This design was run with a modified .lib file in place of the original IHP SG13G2 PDK's. Gate delays, capacitances and power were changed (see the excerpt below), so these are not the results of the original IHP SG13G2. The PDK's .lef, .gds and wire RC files are unchanged.

File: src/rtl/prefetch_queue.sv
// ---------------------------------------------------------------------------
// prefetch_queue
//
// Instruction prefetch unit sitting between the program-memory arbiter and
// the decoder. It keeps a DEPTH-entry FIFO of fetched instruction words, each
// tagged with its PC, and fetches sequentially while there is room. At most
// one memory request is outstanding at a time. A redirect flushes the FIFO,
// reloads the fetch PC and drops any response that is still in flight.
//
// Optional feature macro: PREFETCH_BYPASS_EN
//   Defined   : when the FIFO is empty and the response arrives, the word is
//               presented on instr/instr_pc/instr_valid in the same cycle; a
//               take in that cycle consumes it without writing the FIFO.
//   Undefined : outputs come only from the FIFO head (one cycle of latency).
//
// Ports
//   clk          in   rising-edge clock
//   rst          in   asynchronous reset, active low
//   mem_req      out  fetch request, held until mem_ready
//   mem_addr     out  fetch address, stable while mem_req is high
//   mem_busy     in   arbiter busy, blocks the start of a new request
//   mem_ready    in   one-cycle pulse, mem_data valid
//   mem_data     in   fetched instruction word
//   instr        out  head-of-queue instruction
//   instr_pc     out  PC of the head entry
//   instr_valid  out  head entry valid
//   instr_take   in   consume the head (ignored when instr_valid is low)
//   redirect     in   flush and restart fetching at redirect_pc
//   redirect_pc  in   new fetch PC
//   level        out  number of valid FIFO entries
// ---------------------------------------------------------------------------
module prefetch_queue #(
  parameter int unsigned       ADDR_W   = 16,
  parameter int unsigned       INSTR_W  = 32,
  parameter int unsigned       DEPTH    = 4,
  parameter logic [ADDR_W-1:0] RESET_PC = {ADDR_W{1'b0}}
) (
  input  logic                     clk,
  input  logic                     rst,
  output logic                     mem_req,
  output logic [ADDR_W-1:0]        mem_addr,
  input  logic                     mem_busy,
  input  logic                     mem_ready,
  input  logic [INSTR_W-1:0]       mem_data,
  output logic [INSTR_W-1:0]       instr,
  output logic [ADDR_W-1:0]        instr_pc,
  output logic                     instr_valid,
  input  logic                     instr_take,
  input  logic                     redirect,
  input  logic [ADDR_W-1:0]        redirect_pc,
  output logic [$clog2(DEPTH):0]   level
);

  localparam int unsigned PTR_W = $clog2(DEPTH);
  localparam int unsigned LVL_W = PTR_W + 1;

  localparam logic [LVL_W-1:0]  FULL_LVL = LVL_W'(DEPTH);
  localparam logic [LVL_W-1:0]  LVL_ONE  = LVL_W'(1);
  localparam logic [LVL_W-1:0]  LVL_ZERO = {LVL_W{1'b0}};
  localparam logic [PTR_W-1:0]  PTR_ONE  = PTR_W'(1);
  localparam logic [PTR_W-1:0]  PTR_ZERO = {PTR_W{1'b0}};
  localparam logic [ADDR_W-1:0] PC_ONE   = ADDR_W'(1);

  // IDLE: nothing outstanding. REQ: response will be kept.
  // DISCARD: response still owed by memory but must be dropped.
  typedef enum logic [1:0] {
    ST_IDLE    = 2'd0,
    ST_REQ     = 2'd1,
    ST_DISCARD = 2'd2
  } state_t;

  state_t              state_q, state_d;
  logic                mem_req_q, mem_req_d;
  logic [ADDR_W-1:0]   mem_addr_q, mem_addr_d;
  logic [ADDR_W-1:0]   fetch_pc_q, fetch_pc_d;
  logic [PTR_W-1:0]    head_q, head_d;
  logic [PTR_W-1:0]    tail_q, tail_d;
  logic [LVL_W-1:0]    level_q, level_d;
  logic [INSTR_W-1:0]  word_q [DEPTH];
  logic [INSTR_W-1:0]  word_d [DEPTH];
  logic [ADDR_W-1:0]   tag_q  [DEPTH];
  logic [ADDR_W-1:0]   tag_d  [DEPTH];

  logic                bypass_s;
  logic                wr_s;
  logic                rd_s;

`ifdef PREFETCH_BYPASS_EN
  // Empty queue with a kept response arriving: hand it straight to the decoder.
  assign bypass_s = (level_q == LVL_ZERO) && (state_q == ST_REQ) && mem_ready && !redirect;
`else
  assign bypass_s = 1'b0;
`endif

  // A kept response is written unless the decoder already took it via bypass.
  assign wr_s = (state_q == ST_REQ) && mem_ready && !redirect && !(bypass_s && instr_take);
  // Head advances only on a real FIFO entry; redirect overrides a take.
  assign rd_s = instr_take && (level_q != LVL_ZERO) && !redirect;

  // Fetch sequencing: request issue, response completion and redirect handling.
  always_comb begin
    state_d    = state_q;
    mem_req_d  = mem_req_q;
    mem_addr_d = mem_addr_q;
    fetch_pc_d = fetch_pc_q;
    case (state_q)
      ST_IDLE: begin
        if (redirect) begin
          // No issue in the redirect cycle; the new PC is fetched next cycle.
          fetch_pc_d = redirect_pc;
        end else if (!mem_busy && (level_q < FULL_LVL)) begin
          state_d    = ST_REQ;
          mem_req_d  = 1'b1;
          mem_addr_d = fetch_pc_q;
        end else begin
          state_d = ST_IDLE;
        end
      end
      ST_REQ: begin
        if (redirect) begin
          fetch_pc_d = redirect_pc;
          if (mem_ready) begin
            // Response lands with the redirect: drop it, nothing left owed.
            state_d   = ST_IDLE;
            mem_req_d = 1'b0;
          end else begin
            state_d = ST_DISCARD;
          end
        end else if (mem_ready) begin
          fetch_pc_d = fetch_pc_q + PC_ONE;
          state_d    = ST_IDLE;
          mem_req_d  = 1'b0;
        end else begin
          state_d = ST_REQ;
        end
      end
      ST_DISCARD: begin
        if (redirect) begin
          fetch_pc_d = redirect_pc;
        end else begin
          fetch_pc_d = fetch_pc_q;
        end
        if (mem_ready) begin
          state_d   = ST_IDLE;
          mem_req_d = 1'b0;
        end else begin
          state_d = ST_DISCARD;
        end
      end
      default: begin
        state_d   = ST_IDLE;
        mem_req_d = 1'b0;
      end
    endcase
  end

  // FIFO bookkeeping: pointers, occupancy and entry storage.
  always_comb begin
    head_d  = head_q;
    tail_d  = tail_q;
    level_d = level_q;
    word_d  = word_q;
    tag_d   = tag_q;
    if (redirect) begin
      head_d  = PTR_ZERO;
      tail_d  = PTR_ZERO;
      level_d = LVL_ZERO;
    end else begin
      if (rd_s) begin
        head_d = head_q + PTR_ONE;
      end else begin
        head_d = head_q;
      end
      if (wr_s) begin
        tail_d         = tail_q + PTR_ONE;
        word_d[tail_q] = mem_data;
        tag_d[tail_q]  = fetch_pc_q;
      end else begin
        tail_d = tail_q;
      end
      case ({wr_s, rd_s})
        2'b10:   level_d = level_q + LVL_ONE;
        2'b01:   level_d = level_q - LVL_ONE;
        default: level_d = level_q;
      endcase
    end
  end

  // State, request and FIFO registers.
  always_ff @(posedge clk or negedge rst) begin
    if (!rst) begin
      state_q    <= ST_IDLE;
      mem_req_q  <= 1'b0;
      mem_addr_q <= RESET_PC;
      fetch_pc_q <= RESET_PC;
      head_q     <= PTR_ZERO;
      tail_q     <= PTR_ZERO;
      level_q    <= LVL_ZERO;
      word_q     <= '{default: {INSTR_W{1'b0}}};
      tag_q      <= '{default: {ADDR_W{1'b0}}};
    end else begin
      state_q    <= state_d;
      mem_req_q  <= mem_req_d;
      mem_addr_q <= mem_addr_d;
      fetch_pc_q <= fetch_pc_d;
      head_q     <= head_d;
      tail_q     <= tail_d;
      level_q    <= level_d;
      word_q     <= word_d;
      tag_q      <= tag_d;
    end
  end

  assign mem_req  = mem_req_q;
  assign mem_addr = mem_addr_q;
  assign level    = level_q;

`ifdef PREFETCH_BYPASS_EN
  assign instr       = bypass_s ? mem_data   : word_q[head_q];
  assign instr_pc    = bypass_s ? fetch_pc_q : tag_q[head_q];
  assign instr_valid = bypass_s || (level_q != LVL_ZERO);
`else
  assign instr       = word_q[head_q];
  assign instr_pc    = tag_q[head_q];
  assign instr_valid = (level_q != LVL_ZERO);
`endif

endmodule

File: config.mk
export PLATFORM = ihp-sg13g2
export DESIGN_NAME = prefetch_queue
export DESIGN_NICKNAME = d
export VERILOG_FILES = /design/src/rtl/prefetch_queue.sv
export SDC_FILE = /design/constraint.sdc
export NUM_CORES = 1
export LEC_CHECK = 0
export BUFFER_PORTS_ARGS = -buffer_cell sg13g2_buf_2
export CORE_ASPECT_RATIO = 0.6
export CORE_MARGIN = 22
export CORE_UTILIZATION = 45
export DETAILED_ROUTE_END_ITERATION = 10
export GPL_TIMING_DRIVEN = 0
export LIB_FILES = /design/modified/sg13g2_stdcell_typ_1p20V_25C.lib
export PLACE_DENSITY_LB_ADDON = 0.1
export SETUP_SLACK_MARGIN = 0.02
export SLEW_MARGIN = 5
export SYNTH_ARGS = -nofsm -noshare
export SYNTH_HDL_FRONTEND = slang
export SYNTH_SLANG_ARGS = --single-unit
File: constraint.sdc
create_clock -name clk -period 1.71 [get_ports clk]
set_clock_uncertainty 0.2 [all_clocks]
set_input_delay 0.0855 -clock clk [delete_from_list [all_inputs] [get_ports clk]]
set_output_delay 0.0855 -clock clk [all_outputs]
set_load 0.02 [all_outputs]
File: ihp-sg13g2_excerpts/config.mk
# Some lines of ihp-sg13g2/config.mk
# The design's config.mk overrides what is set with ?=.
export DONT_USE_CELLS += \
sg13g2_lgcp_1 \
sg13g2_sighold \
sg13g2_slgcp_1 \
sg13g2_dfrbp_2
export CORE_MARGIN ?= 17.5
export PLACE_DENSITY ?= 0.65
export MIN_ROUTING_LAYER    ?= Metal2
export MAX_ROUTING_LAYER    ?= Metal5
File: ihp-sg13g2_excerpts/tech.lef
# Some lines of ihp-sg13g2/lef/sg13g2_tech.lef
LAYER Metal2
  TYPE ROUTING ;
  DIRECTION VERTICAL ;
  PITCH 0.48 ;
  WIDTH 0.20 ;
END Metal2
LAYER Metal3
  TYPE ROUTING ;
  DIRECTION HORIZONTAL ;
  PITCH 0.42 ;
  WIDTH 0.20 ;
END Metal3
LAYER Metal4
  TYPE ROUTING ;
  DIRECTION VERTICAL ;
  PITCH 0.48 ;
  WIDTH 0.20 ;
END Metal4
LAYER Metal5
  TYPE ROUTING ;
  DIRECTION HORIZONTAL ;
  PITCH 0.42 ;
  WIDTH 0.20 ;
END Metal5
# Some lines of ihp-sg13g2/lef/sg13g2_stdcell.lef
SITE CoreSite
  CLASS CORE ;
  SIZE 0.48 BY 3.78 ;
END CoreSite
File: ihp-sg13g2_excerpts/setRC.tcl
# Some lines of ihp-sg13g2/setRC.tcl
# Resistance in kohm and capacitance in pF, per um of wire. Final timing uses extracted values instead.
set_layer_rc -layer Metal2 -resistance 2.53519E-03 -capacitance 1.69121E-04
set_layer_rc -layer Metal3 -resistance 1.54329E-03 -capacitance 1.82832E-04
set_layer_rc -layer Metal4 -resistance 6.31424E-04 -capacitance 1.66454E-04
set_layer_rc -layer Metal5 -resistance 6.84051E-04 -capacitance 8.57431E-05
set_wire_rc -signal -resistance 2.07259E-03 -capacitance 1.73072E-04
set_wire_rc -clock -resistance 2.48603E-03 -capacitance 1.44812E-04
File: ihp-sg13g2_excerpts/modified/cells.lib
/* modified .lib: these are not the original PDK's values */
/* Excerpt of the modified library that the flow read. It holds, for a selection of cell families,
   the type with the most instances after synthesis (run 1). It also covers part of the worst setup
   path after synthesis (run 1). Delay tables are given for some arcs of that path, cut to the rows
   and columns near its slews and loads. Where several tables fit an arc's edges, the slowest sets
   its delay; tables that set no delay on this path are left out. The other tables are samples, cut
   to their first index points. Everything else is left out. */
/* /design/modified/sg13g2_stdcell_typ_1p20V_25C.lib (modified) */
library (sg13g2_stdcell_typ_1p20V_25C) {
  delay_model : table_lookup;
  capacitive_load_unit (1,pf);
  leakage_power_unit : "1pW";
  time_unit : "1ns";
  voltage_unit : "1V";
  nom_voltage : 1.2;
  power_lut_template (POWER_7x7ds1) {
    variable_1 : input_transition_time;
    variable_2 : total_output_net_capacitance;
  }
  lu_table_template (TIMING_DELAY_7x7ds1) {
    variable_1 : input_net_transition;
    variable_2 : total_output_net_capacitance;
  }
  power_lut_template (passive_POWER_7x1ds1) {
    variable_1 : input_transition_time;
  }
  cell (sg13g2_a21oi_1) {
    area : 9.072;
    cell_leakage_power : 151.11;
    pin (Y) {
      direction : "output";
      function : "!((A1*A2)+B1)";
      timing () {
        related_pin : "A1";
        timing_sense : negative_unate;
        timing_type : combinational;
        cell_rise (TIMING_DELAY_7x7ds1) {
          index_1 ("0.0186, 0.0966");
          index_2 ("0.001, 0.0234, 0.039");
          values ( \
            "0.0347135, 0.13224, 0.198865", \
            "0.0537594, 0.15626, 0.223198" \
          );
        }
      }
    }
    pin (A1) {
      direction : "input";
      capacitance : 0.00367698;
    }
    pin (A2) {
      direction : "input";
      capacitance : 0.00372038;
    }
    pin (B1) {
      direction : "input";
      capacitance : 0.00351151;
    }
  }
  cell (sg13g2_and2_1) {
    area : 9.072;
    cell_leakage_power : 103.208;
    pin (X) {
      direction : "output";
      function : "(A*B)";
      timing () {
        related_pin : "B";
        timing_sense : positive_unate;
        timing_type : combinational;
        cell_rise (TIMING_DELAY_7x7ds1) {
          index_1 ("0.0186, 0.0966");
          index_2 ("0.001, 0.0234");
          values ( \
            "0.0510224, 0.100589", \
            "0.073283, 0.123418" \
          );
        }
      }
    }
    pin (A) {
      direction : "input";
      capacitance : 0.00261884;
    }
    pin (B) {
      direction : "input";
      capacitance : 0.0026122;
    }
  }
  cell (sg13g2_buf_1) {
    area : 7.2576;
    cell_leakage_power : 72.8092;
    pin (X) {
      direction : "output";
      function : "A";
      internal_power () {
        related_pin : "A";
        rise_power (POWER_7x7ds1) {
          index_1 ("0.0186, 0.0966");
          index_2 ("0.001, 0.0234, 0.039");
          values ( \
            "0.0044001, 0.0047158, 0.0047077", \
            "0.00419115, 0.00444991, 0.00450905" \
          );
        }
      }
    }
    pin (A) {
      direction : "input";
      capacitance : 0.00325928;
    }
  }
  cell (sg13g2_buf_8) {
    area : 23.5872;
    pin (X) {
      direction : "output";
      function : "A";
      timing () {
        related_pin : "A";
        timing_sense : positive_unate;
        timing_type : combinational;
        cell_fall (TIMING_DELAY_7x7ds1) {
          index_1 ("0.0186, 0.0966, 0.174");
          index_2 ("0.001, 0.1872");
          values ( \
            "0.0655624, 0.133727", \
            "0.104206, 0.173629", \
            "0.129934, 0.201608" \
          );
        }
      }
    }
    pin (A) {
      direction : "input";
      capacitance : 0.0123347;
    }
  }
  cell (sg13g2_dfrbpq_1) {
    area : 48.9888;
    cell_leakage_power : 525.831;
    pin (Q) {
      direction : "output";
      function : "IQ";
      timing () {
        related_pin : "CLK";
        timing_sense : non_unate;
        timing_type : rising_edge;
        cell_rise (TIMING_DELAY_7x7ds1) {
          index_1 ("0.0186, 0.0966");
          index_2 ("0.001, 0.0234");
          values ( \
            "0.12505, 0.177245", \
            "0.155106, 0.207762" \
          );
        }
      }
    }
    pin (CLK) {
      direction : "input";
      capacitance : 0.00293586;
      internal_power () {
        rise_power (passive_POWER_7x1ds1) {
          index_1 ("0.0186, 0.0966, 0.174");
          values ( \
            "0.00839557, 0.00810198, 0.00812204" \
          );
        }
      }
    }
    pin (D) {
      direction : "input";
      capacitance : 0.0015048;
    }
    pin (RESET_B) {
      direction : "input";
      capacitance : 0.00539186;
    }
    ff (IQ,IQN) {
      clear : "RESET_B'";
      clocked_on : "CLK";
      next_state : "D";
    }
  }
  cell (sg13g2_inv_1) {
    area : 5.4432;
    cell_leakage_power : 63.6332;
    pin (Y) {
      direction : "output";
      function : "!(A)";
      timing () {
        related_pin : "A";
        timing_sense : negative_unate;
        timing_type : combinational;
        cell_rise (TIMING_DELAY_7x7ds1) {
          index_1 ("0.0186, 0.0966, 0.174");
          index_2 ("0.001, 0.0234, 0.039");
          values ( \
            "0.0238551, 0.0984804, 0.148639", \
            "0.0462067, 0.14776, 0.199917", \
            "0.0573728, 0.186795, 0.245035" \
          );
        }
      }
    }
    pin (A) {
      direction : "input";
      capacitance : 0.00306817;
    }
  }
  cell (sg13g2_mux2_1) {
    area : 18.144;
    cell_leakage_power : 273.436;
    pin (X) {
      direction : "output";
      function : "(!S*A0)+(S*A1)";
      timing () {
        related_pin : "S";
        timing_sense : negative_unate;
        timing_type : combinational;
        when : "(A0 * !A1)";
        cell_rise (TIMING_DELAY_7x7ds1) {
          index_1 ("0.0186, 0.0966");
          index_2 ("0.001, 0.0234, 0.039");
          values ( \
            "0.119029, 0.190348, 0.235342", \
            "0.153329, 0.224755, 0.269763" \
          );
        }
      }
      internal_power () {
        related_pin : "S";
        rise_power (POWER_7x7ds1) {
          index_1 ("0.0186, 0.0966");
          index_2 ("0.001, 0.0234");
          values ( \
            "0.00481069, 0.00501241", \
            "0.00476228, 0.00495377" \
          );
        }
      }
    }
    pin (A0) {
      direction : "input";
      capacitance : 0.00305861;
    }
    pin (A1) {
      direction : "input";
      capacitance : 0.00317307;
    }
    pin (S) {
      direction : "input";
      capacitance : 0.00555534;
    }
  }
  cell (sg13g2_nand2_1) {
    area : 7.2576;
    cell_leakage_power : 111.306;
    pin (Y) {
      direction : "output";
      function : "!(A*B)";
    }
    pin (A) {
      direction : "input";
      capacitance : 0.00328996;
    }
    pin (B) {
      direction : "input";
      capacitance : 0.00339506;
    }
  }
  cell (sg13g2_nand3_1) {
    area : 9.072;
    pin (Y) {
      direction : "output";
      function : "!(A*B*C)";
      timing () {
        related_pin : "C";
        timing_sense : negative_unate;
        timing_type : combinational;
        cell_fall (TIMING_DELAY_7x7ds1) {
          index_1 ("0.0186, 0.0966");
          index_2 ("0.001, 0.0234, 0.039");
          values ( \
            "0.0462924, 0.155936, 0.231209", \
            "0.0671432, 0.181248, 0.256925" \
          );
        }
      }
    }
    pin (A) {
      direction : "input";
      capacitance : 0.00328294;
    }
    pin (B) {
      direction : "input";
      capacitance : 0.00343082;
    }
    pin (C) {
      direction : "input";
      capacitance : 0.00339625;
    }
  }
  cell (sg13g2_nor2_1) {
    area : 7.2576;
    cell_leakage_power : 58.8757;
    pin (Y) {
      direction : "output";
      function : "!(A+B)";
      timing () {
        related_pin : "A";
        timing_sense : negative_unate;
        timing_type : combinational;
        cell_rise (TIMING_DELAY_7x7ds1) {
          index_1 ("0.0186, 0.0966, 0.174");
          index_2 ("0.001, 0.0234, 0.039");
          values ( \
            "0.0406895, 0.167729, 0.254815", \
            "0.0636423, 0.197919, 0.285297", \
            "0.076114, 0.22426, 0.312753" \
          );
        }
      }
    }
    pin (A) {
      direction : "input";
      capacitance : 0.00398329;
    }
    pin (B) {
      direction : "input";
      capacitance : 0.00382397;
    }
  }
  cell (sg13g2_o21ai_1) {
    area : 9.072;
    cell_leakage_power : 139.304;
    pin (Y) {
      direction : "output";
      function : "!((A1+A2)*B1)";
      timing () {
        related_pin : "A1";
        timing_sense : negative_unate;
        timing_type : combinational;
        cell_rise (TIMING_DELAY_7x7ds1) {
          index_1 ("0.0186, 0.0966, 0.174");
          index_2 ("0.001, 0.0234");
          values ( \
            "0.0835519, 0.279534", \
            "0.119185, 0.32004", \
            "0.142355, 0.354706" \
          );
        }
      }
    }
    pin (A1) {
      direction : "input";
      capacitance : 0.00492246;
    }
    pin (A2) {
      direction : "input";
      capacitance : 0.00487728;
    }
    pin (B1) {
      direction : "input";
      capacitance : 0.00468606;
    }
  }
  cell (sg13g2_or2_1) {
    area : 9.072;
    cell_leakage_power : 78.1286;
    pin (X) {
      direction : "output";
      function : "(A+B)";
      timing () {
        related_pin : "B";
        timing_sense : positive_unate;
        timing_type : combinational;
        cell_fall (TIMING_DELAY_7x7ds1) {
          index_1 ("0.0966, 0.174");
          index_2 ("0.001, 0.0234, 0.039");
          values ( \
            "0.129775, 0.201983, 0.241782", \
            "0.154709, 0.228584, 0.26864" \
          );
        }
      }
    }
    pin (A) {
      direction : "input";
      capacitance : 0.002765;
    }
    pin (B) {
      direction : "input";
      capacitance : 0.00257277;
    }
  }
  cell (sg13g2_xnor2_1) {
    area : 14.5152;
    cell_leakage_power : 142.18;
    pin (Y) {
      direction : "output";
      function : "!(A^B)";
      timing () {
        related_pin : "A";
        timing_sense : non_unate;
        timing_type : combinational;
        cell_rise (TIMING_DELAY_7x7ds1) {
          index_1 ("0.0186, 0.0966");
          index_2 ("0.001, 0.0234, 0.039");
          values ( \
            "0.0435169, 0.149132, 0.221078", \
            "0.0655502, 0.174866, 0.247103" \
          );
        }
      }
    }
    pin (A) {
      direction : "input";
      capacitance : 0.00674615;
    }
    pin (B) {
      direction : "input";
      capacitance : 0.00610597;
    }
  }
}
Results with the modified .lib:
### Word level (Yosys, flattened, before mapping)

Index checks and enable logic that the tools add are counted.

| word-level totals | value |
|---|---|
| output and inout bits | 69 |
| input port bits | 54 |
| register bits | 234 |
| word-level logic and storage cells | 88 |

| operators by class | value |
|---|---|
| bitwise gates (word level) | 3 |
| order comparisons | 4 |
| equal/unequal tests | 9 |
| multiplexer cells | 32 |
| reduce and logical (&&, ||, !) cells | 20 |
| add/sub/neg operators | 5 |

Operator list:

| kind | number |
|---|---|
| $bwmux 128 | 1 |
| $mux 16 | 6 |
| $mux 32 | 3 |
| $bmux 32 s2 | 1 |
| $bwmux 64 | 1 |
| $demux 32 s2 | 1 |
| $bmux 16 s2 | 1 |
| $demux 16 s2 | 1 |
| $pmux 16 s2 | 1 |
| $add 16x1->16 const B | 1 |
| $mux 2 | 7 |
| $reduce_and 3->1 | 3 |
| $ge 3x3->1 const B | 2 |
| $logic_and 1x1->1 | 6 |
| $not 2->3 | 2 |
| $pmux 2 s3 | 1 |
| $pmux 3 s2 | 1 |
| $reduce_bool 2->1 | 3 |
| $reduce_bool 3->1 | 2 |
| $mux 1 | 5 |
| $add 2x1->2 const B | 2 |
| $eq 2x1->1 const B | 2 |
| $eq 2x2->1 const B | 2 |
| $ne 2x1->1 const B | 2 |
| other kinds (13) | 16 |

### Depth between registers and ports, before layout

Gate-level depths: netlist (run 1).

| logic depth | value |
|---|---|
| depth after elaboration | 6 |
| gate-level depth with buffers | 9 |
| depth with buffers taken out | 4 |

### Least setup slack after synthesis (run 1)

OpenSTA, ideal clock, no wires.

| timing | value |
|---|---|
| path kind | reg-to-reg |
| from | register state_q[0] |
| to | register word_q[11] in the netlist's numbering |
| path buffers | 5 |
| setup slack | 0.319 ns |
| clock period less this slack | 1.391 ns |
| cell stages (with the launch flop) | 10 |
| library setup time | 0.094 ns |
| data required time | 1.416 ns |
| arrival | 1.096 ns |
| cells stage by stage | dfrbpq_1 buf_8 and2_1 buf_4 nand3_1 or2_1 buf_4 buf_8 buf_8 mux2_1 |

| between the ends | value |
|---|---|
| word-level cells in the longest chain between the ends | 4 |

RTL lines:

| element | RTL line | text |
|---|---|---|
| from (decl) | 72 | `state_t state_q, state_d;` |
| from (signal assigned) | 202 | `state_q <= state_d;` |
| $eq 2x1->1 | 96 | `assign wr_s = (state_q == ST_REQ) && mem_ready && !redirect && !(bypass_s && instr_take);` |
| $logic_and 1x1->1 (2 in series) | 96 |  |
| $reduce_and 2->1 (no line) | - |  |
| to (signal assigned) | 209 | `word_q <= word_d;` |
| to (decl) | 79 | `logic [INSTR_W-1:0] word_q [DEPTH];` |

No other way between the ends.
A chain may end at the register's enable or synchronous reset.

### Worst setup path after layout (run 1)

| timing | value |
|---|---|
| from | input port redirect |
| to | register mem_addr_q[2] (netlist: mem_addr[2]) |

| between the ends | value |
|---|---|
| word-level cells in the longest chain between the ends | 2 |

RTL lines:

| element | RTL line | text |
|---|---|---|
| from (decl) | 49 | `input logic redirect,` |
| $not 1->1 (no line) | - |  |
| $reduce_and 3->1 (no line) | - |  |
| to (signal assigned) | 204 | `mem_addr_q <= mem_addr_d;` |
| to (decl) | 74 | `logic [ADDR_W-1:0] mem_addr_q, mem_addr_d;` |

No other way between the ends.

### The excerpt's cells in the synthesized netlist (run 1)

Instances and area:

| cell type | number | total area (µm²) |
|---|---|---|
| dfrbpq_1 | 234 | 11463.4 |
| mux2_1 | 212 | 3846.5 |
| buf_1 | 27 | 196.0 |
| nor2_1 | 18 | 130.6 |
| o21ai_1 | 17 | 154.2 |
| inv_1 | 14 | 76.2 |
| nand2_1 | 13 | 94.3 |
| a21oi_1 | 11 | 99.8 |
| nand3_1 | 11 | 99.8 |
| buf_8 | 10 | 235.9 |
| and2_1 | 4 | 36.3 |
| xnor2_1 | 3 | 43.5 |
| or2_1 | 2 | 18.1 |
| types not in the excerpt (19) | 133 | 2797.5 |
| all cells | 709 | 19292.2 |

### Cell delays on the worst setup path before layout (run 1)

OpenSTA, ideal clock, no wires.

| launch | value |
|---|---|
| path kind | reg-to-reg |
| launch clock arrival | 0.0000 ns |

Arc by arc:

| cell type | pins | edge in and out | slew at the input (ns) | load capacitance (pF) | cell delay (ns) | arrival at the output (ns) |
|---|---|---|---|---|---|---|
| dfrbpq_1 | CLK to Q | rise to rise | 0.0000 | 0.0125 | 0.1447 | 0.1447 |
| buf_8 | A to X | rise to rise | 0.0492 | 0.0346 | 0.0872 | 0.2320 |
| and2_1 | B to X | rise to rise | 0.0332 | 0.0056 | 0.0653 | 0.2972 |
| buf_4 | A to X | rise to rise | 0.0264 | 0.0303 | 0.1029 | 0.4002 |
| nand3_1 | C to Y | rise to fall | 0.0491 | 0.0157 | 0.1278 | 0.5280 |
| or2_1 | B to X | fall to fall | 0.1267 | 0.0051 | 0.1528 | 0.6808 |
| buf_4 | A to X | fall to fall | 0.0402 | 0.0223 | 0.0912 | 0.7719 |
| buf_8 | A to X | fall to fall | 0.0339 | 0.0683 | 0.0978 | 0.8698 |
| buf_8 | A to X | fall to fall | 0.0428 | 0.0550 | 0.0975 | 0.9672 |
| mux2_1 | S to X | fall to rise | 0.0381 | 0.0015 | 0.1292 | 1.0964 |

| at the end point | value |
|---|---|
| arrival | 1.0964 ns |
| data required time | 1.4155 ns |
| setup slack | 0.3191 ns |

Results with the modified .lib:
==> run summary, run 1 <==
DRC - 0
Total grt overflow - 0
Antenna-violating nets left - 0
CP max stage cell - dlygate4sd3_1
FF-to-FF Start - state_q[1]
Min-delay src - mem_req
Crit path max-delay family - buffers and inverters
# fillers - 2,037
Die Width - 311.3 µm
Largest family of logic cells by synthesized area - multiplexers
Vias - 6,915
Synth cell types - 32
Worst Path Required - 1.75 ns
CTS Buffer Depth - 3
Insertion delay to the later sink of the worst-skew pair - 0.34 ns
Drt pass-1 iters - 4
Core box area - 42,370 µm²
Final setup vio count - 0
CTS tree - done
Port Buf Inserts - 121
CP Buf/Inv Count - 6
First-pass GRT wire length - 61.04 mm
WL final - 40.88 mm
CP Max Fanout - 8
Fin nets - 1,079
Final Core Density - 57.18%
Post-Syn Instances - 709
Synth Register Bits - 234
Max Clock Freq - 0.6099 GHz
Most frequent cells in the layout - dfrbpq_1 (231), mux2_1 (212), buf_2 (147)
P&R area growth vs syn - 25.58%
Sequential area share after synthesis - 59.42%
Root buffer cell - buf_8
Slew headroom - 86.22%
FF/Latch Area - 11,470 µm²
Worst R2R Setup Slack - 0.08 ns
Seq pwr share - 49.6%
Non-Filler Instances - 1,026
Worst Reg-to-Reg Cells - 7
Iteration-0 DRC Markers - 385
Final period util - 95.88%
Clock group share of total power - 32.1%
Post-synthesis xor/xnor area fraction - 0.3762%
Tot Pwr - 13.33 mW
Post-synthesis compound-gate area fraction - 2.462%
Hold path depth - 1
Simple-gate share of the synthesized area - 4.430%
Worst setup path class - in -> reg
Post-synthesis mux area share - 29.42%
CP most frequent cell - buf_4
Peak VDD IR - 6.328 mV
RSZ-0062 raised after global routing - no
P per Cell Area - 550.2 nW/µm²
TAP cells - 0
CP Data Arrival Time - 1.68 ns
Final Instance Area - 24,230 µm²
Placer congestion estimate - 0.5170
Die Area - 63,630 µm²
TNS Setup - 0 ns
Multi-input logic area - 7098 µm²
Worst path cell trace - dlygate4sd3_1 -> buf_4 -> or2_1 -> buf_2 -> nor4_1 -> buf_4 -> buf_2 -> buf_4 -> mux2_1
DPL Wire Length - 31.44 mm
Clk sinks - 234
Vias in the first global route - 7,688
CTS Buf Count - 39
Psw - 3.607 mW
Starting Density - 45.53%
Mapped Area - 19,290 µm²
Syn avg cell area - 27.21 µm²
WL per Instance - 39.84 µm
Final worst path period need - 1.640 ns
Ports - 123
DP Area - 21,040 µm²
Commonest non-fill, non-tap cell in the layout - dfrbpq_1
Synth Warn # - 1
Static leakage power - 1686 nW
Max cap viols - 0
Worst path max stage delay - 0.38 ns
Final slew viol count - 0
Placed Cells - 919
CP Capture Type - flop
Hold path endpoint - mem_req
Largest net degree at the start of global routing - 9
Syn_nets - 763
Combinational share of power - 18.2%
Power Internal - 9.722 mW
Final number of hold-violating endpoints - 0
Sw Ratio - 27.06%
RR Endpoint - mem_addr[2]
Vias per inst - 6.740
Status - finished, final reports clean
FP Rows - 42
Total track usage - 8.297%
Pins over their fanout limit - 0
Die Height - 204.4 µm
CP Launch Type - input pin
Initial antenna violation count - 0
H-tree Lvls - 3
Worst hold path type - reg -> reg
Worst-Margin Slew - 0.3456 ns
Most used DFF post-synth - dfrbpq_1
Share of layout cells above drive strength 1 - 24.17%
Ant. Diodes - 0
Clk slew on worst S/H paths - 0.03 ns
sequential cells by signal, summed over array words and instances (netlist names):
| signal | cells |
|---|---|
| mem_addr | 16 |
| fetch_pc_q | 16 |
| mem_req | 1 |
| level | 3 |
| tail_q | 2 |
| tag_q | 64 |
| head_q | 2 |
| state_q | 2 |
| word_q | 128 |
power by group through the flow:
stage	registers, mW	clock network [mW]	logic [mW]
floorplan	6.63	0	1.29
global placement	6.66	0	2.24
detailed placement	6.65	0	2.34
CTS	6.62	4.31	2.46
global route	6.67	4.50	2.65
finish	6.62	4.28	2.43
cells in the mapped netlist, types with 8 or more instances:
library cell  number  area, µm²
a21oi_1           11      99.79
a22oi_1            8      86.79
buf_1             27      196.0
buf_2             14      127.0
buf_4              8      116.1
buf_8             10      235.9
dfrbpq_1         234      11460
inv_1             14      76.20
mux2_1           212       3847
mux4_1            48       1829
nand2_1           13      94.35
nand3_1           11      99.79
nor2_1            18      130.6
nor3_1            10      90.72
nor4_1             8      87.09
o21ai_1           17      154.2
repair_timing:
item | CTS | global route
setup buffers | 7 | 5
hold buffers | 56 | 0
gates resized for setup | 79 | 22
hold endpoints to repair | 160 | 0
endpoints found under the setup margin | 224 | 168
pin swaps | 5 | 6
worst reg2reg max path: cells and delay by family, from the launching register on:
| family | cells | stage delay, ns |
|---|---|---|
| flops | 1 | 0.20 |
| buf+inv | 4 | 0.64 |
| mux | 1 | 0.19 |
| simple gates | 2 | 0.31 |
cells by family (layout without fill, tap and decap cells):
kind of cell	after synthesis	after routing
AO/OA/AOI/OAI	46	46
multiplexers	260	260
AND/OR/NAND/NOR	91	91
XOR/XNOR	5	5
flip-flops	234	234
buffers and inverters	73	390
layout make-up:
class                      count  area share, %
timing repair buffer         278          13.06
inverter                      14         0.3145
clock inverter                 1        0.07489
multi-input combinational    402          29.30
buffer                        56          3.048
sequential                   234          47.34
clock buffer                  41          6.867
worst max path at each step:
stage | from | endpoint | slack (ns) | cells after the start
after floorplan | state_q[0] | word_q[11] | 0.32 | 9
after global placement | rst | word_q[118] | -1.68 | 1
after detailed placement | state_q[0] | word_q[72] | -0.75 | 11
after CTS | fetch_pc_q[1] | fetch_pc_q[10] | 0.01 | 8
after global routing | state_q[0] | word_q[44] | 0.02 | 10
final | redirect | mem_addr[2] | 0.07 | 9
stage by stage:
step                setup WS, ns  hold slack [ns]
finish                   0.07050          0.05241
global placement          -1.683          0.01302
CTS                      0.01386          0.02466
global route             0.01774          0.04810
detailed placement       -0.7548          0.01809
floorplan                 0.3191         -0.07381
layer usage:
metal	global-route usage (%)	part of all wire (%)	wire length, µm
Metal2	19.33	51	21030
Metal3	14.33	47	19270
Metal4	0.04070	1.4	568
Metal5	0	0.020	8
Note: power is estimated with default switching activity, not from simulation.
==> run 2, diff against run 1 <==
- CORE_ASPECT_RATIO: 0.6 -> default
Results with the modified .lib:
==> run summary, run 2 (synthesized netlist as in run 1, its figures left out) <==
Status - finished, final reports clean
Worst Reg-to-Reg Cells - 10
Share of layout cells above drive strength 1 - 23.64%
Die Width - 251.1 µm
Worst-Margin Slew - 0.2679 ns
Clk sinks - 234
Placer congestion estimate - 0.5096
Worst path cell trace - buf_8 -> buf_8 -> and2_2 -> nand3_1 -> or2_1 -> buf_8 -> buf_1 -> buf_4 -> buf_2 -> mux2_1
Final setup vio count - 0
Worst R2R Setup Slack - 0.06 ns
# fillers - 2,039
CP most frequent cell - buf_8
P per Cell Area - 547.2 nW/µm²
Vias - 6,964
Max reg flops - 128
Total track usage - 8.502%
Iteration-0 DRC Markers - 357
CP Buf/Inv Count - 6
Hold path endpoint - mem_req
Fin nets - 1,085
Vias in the first global route - 7,843
CP Launch Type - flop
Total grt overflow - 0
Worst hold path type - reg -> reg
CTS Buf Count - 39
WL final - 40.11 mm
H-tree Lvls - 3
Hold path depth - 1
CP max stage cell - or2_1
Final period util - 96.37%
Ant. Diodes - 0
Peak VDD IR - 7.142 mV
Initial antenna violation count - 0
First-pass GRT wire length - 60.47 mm
CP Data Arrival Time - 1.70 ns
Starting Density - 45.69%
Largest net degree at the start of global routing - 9
WL per Instance - 38.86 µm
FF-to-FF Start - state_q[0]
Largest regs - word_q: 128 flops, tag_q: 64 flops
Worst Path Required - 1.76 ns
Max cap viols - 0
Max Clock Freq - 0.6068 GHz
CP Max Fanout - 8
CTS Buffer Depth - 3
Slew headroom - 89.31%
Tot Pwr - 13.30 mW
CP Capture Type - flop
Root buffer cell - buf_8
Ports - 123
Min-delay src - mem_req
Biggest register - word_q
Non-Filler Instances - 1,032
RR Endpoint - tag_q[13]
Core box area - 42,230 µm²
Drt pass-1 iters - 4
Most frequent cells in the layout - dfrbpq_1 (232), mux2_1 (212), buf_2 (144)
Die Height - 251.1 µm
Vias per inst - 6.748
Placed Cells - 920
Static leakage power - 1661 nW
Commonest non-fill, non-tap cell in the layout - dfrbpq_1
Final number of hold-violating endpoints - 0
RSZ-0062 raised after global routing - yes
FP Rows - 54
Pins over their fanout limit - 0
Antenna-violating nets left - 0
CTS tree - done
P&R area growth vs syn - 26.01%
TAP cells - 0
DRC - 0
Final worst path period need - 1.648 ns
Final slew viol count - 0
Port Buf Inserts - 121
Worst path max stage delay - 0.19 ns
Die Area - 63,030 µm²
Crit path max-delay family - buffers and inverters
Worst setup path class - reg -> reg
Clk slew on worst S/H paths - 0.03 ns
Insertion delay to the later sink of the worst-skew pair - 0.36 ns
DPL Wire Length - 30.46 mm
[run 2: what timing repair did]
action | CTS | global route
pin swaps | 6 | 2
resized for setup | 83 | 18
endpoints found under the setup margin | 218 | 89
setup buffers | 10 | 6
hold endpoints to repair | 160 | 0
hold buffers | 57 | 0
[run 2: power breakdown]
group / total (mW) / internal [mW] / switching [mW]
Sequential: 6.61 / 6.32 / 0.298
Combinational: 2.41 / 1.00 / 1.41
Clock: 4.28 / 2.39 / 1.89
Total: 13.3 / 9.71 / 3.59
[run 2: routing by layer]
layer / share of wire [%] / wire (µm) / GRT usage, %
Metal2: 55 / 21980 / 21.58
Metal3: 44 / 17490 / 13.30
Metal4: 1.6 / 634 / 0.03515
Metal5: 0 / 0 / 0
[run 2: worst max path at each step]
stage          startpoint  slack [ns]    endpoint  cells past startpoint
6_report       state_q[0]        0.06   tag_q[13]                     10
5_1_grt        state_q[0]      -0.002   tag_q[11]                     10
4_1_cts        state_q[0]        0.01  word_q[23]                     11
3_5_place_dp   state_q[0]       -0.76  word_q[47]                     11
3_3_place_gp          rst       -1.64  word_q[57]                      1
2_1_floorplan  state_q[0]        0.32  word_q[11]                      9
[run 2: final cells by class]
class,count,area (µm²),share of cell area (%)
timing repair buffer,284,3224,13.26
inverter,14,76.20,0.3135
clock inverter,1,18.14,0.07463
buffer,56,753.0,3.097
multi-input combinational,402,7109,29.24
sequential,234,11470,47.17
clock buffer,41,1664,6.844
[run 2: through the flow]
step / worst slack, ns / area (µm²) / util, % / hold WS (ns) / setup TNS (ns)
after floorplan: 0.3191 / 19290 / - / -0.07381 / 0
after global placement: -1.645 / 20390 / 48.29 / 0.01407 / -359.48
after detailed placement: -0.7589 / 21040 / 49.83 / 0.01788 / -68.91
after CTS: 0.01251 / 24140 / 57.16 / 0.005571 / 0
after global routing: -0.001728 / 24310 / 57.57 / 0.03858 / -0.001728
final: 0.06206 / 24310 / 57.57 / 0.05130 / 0
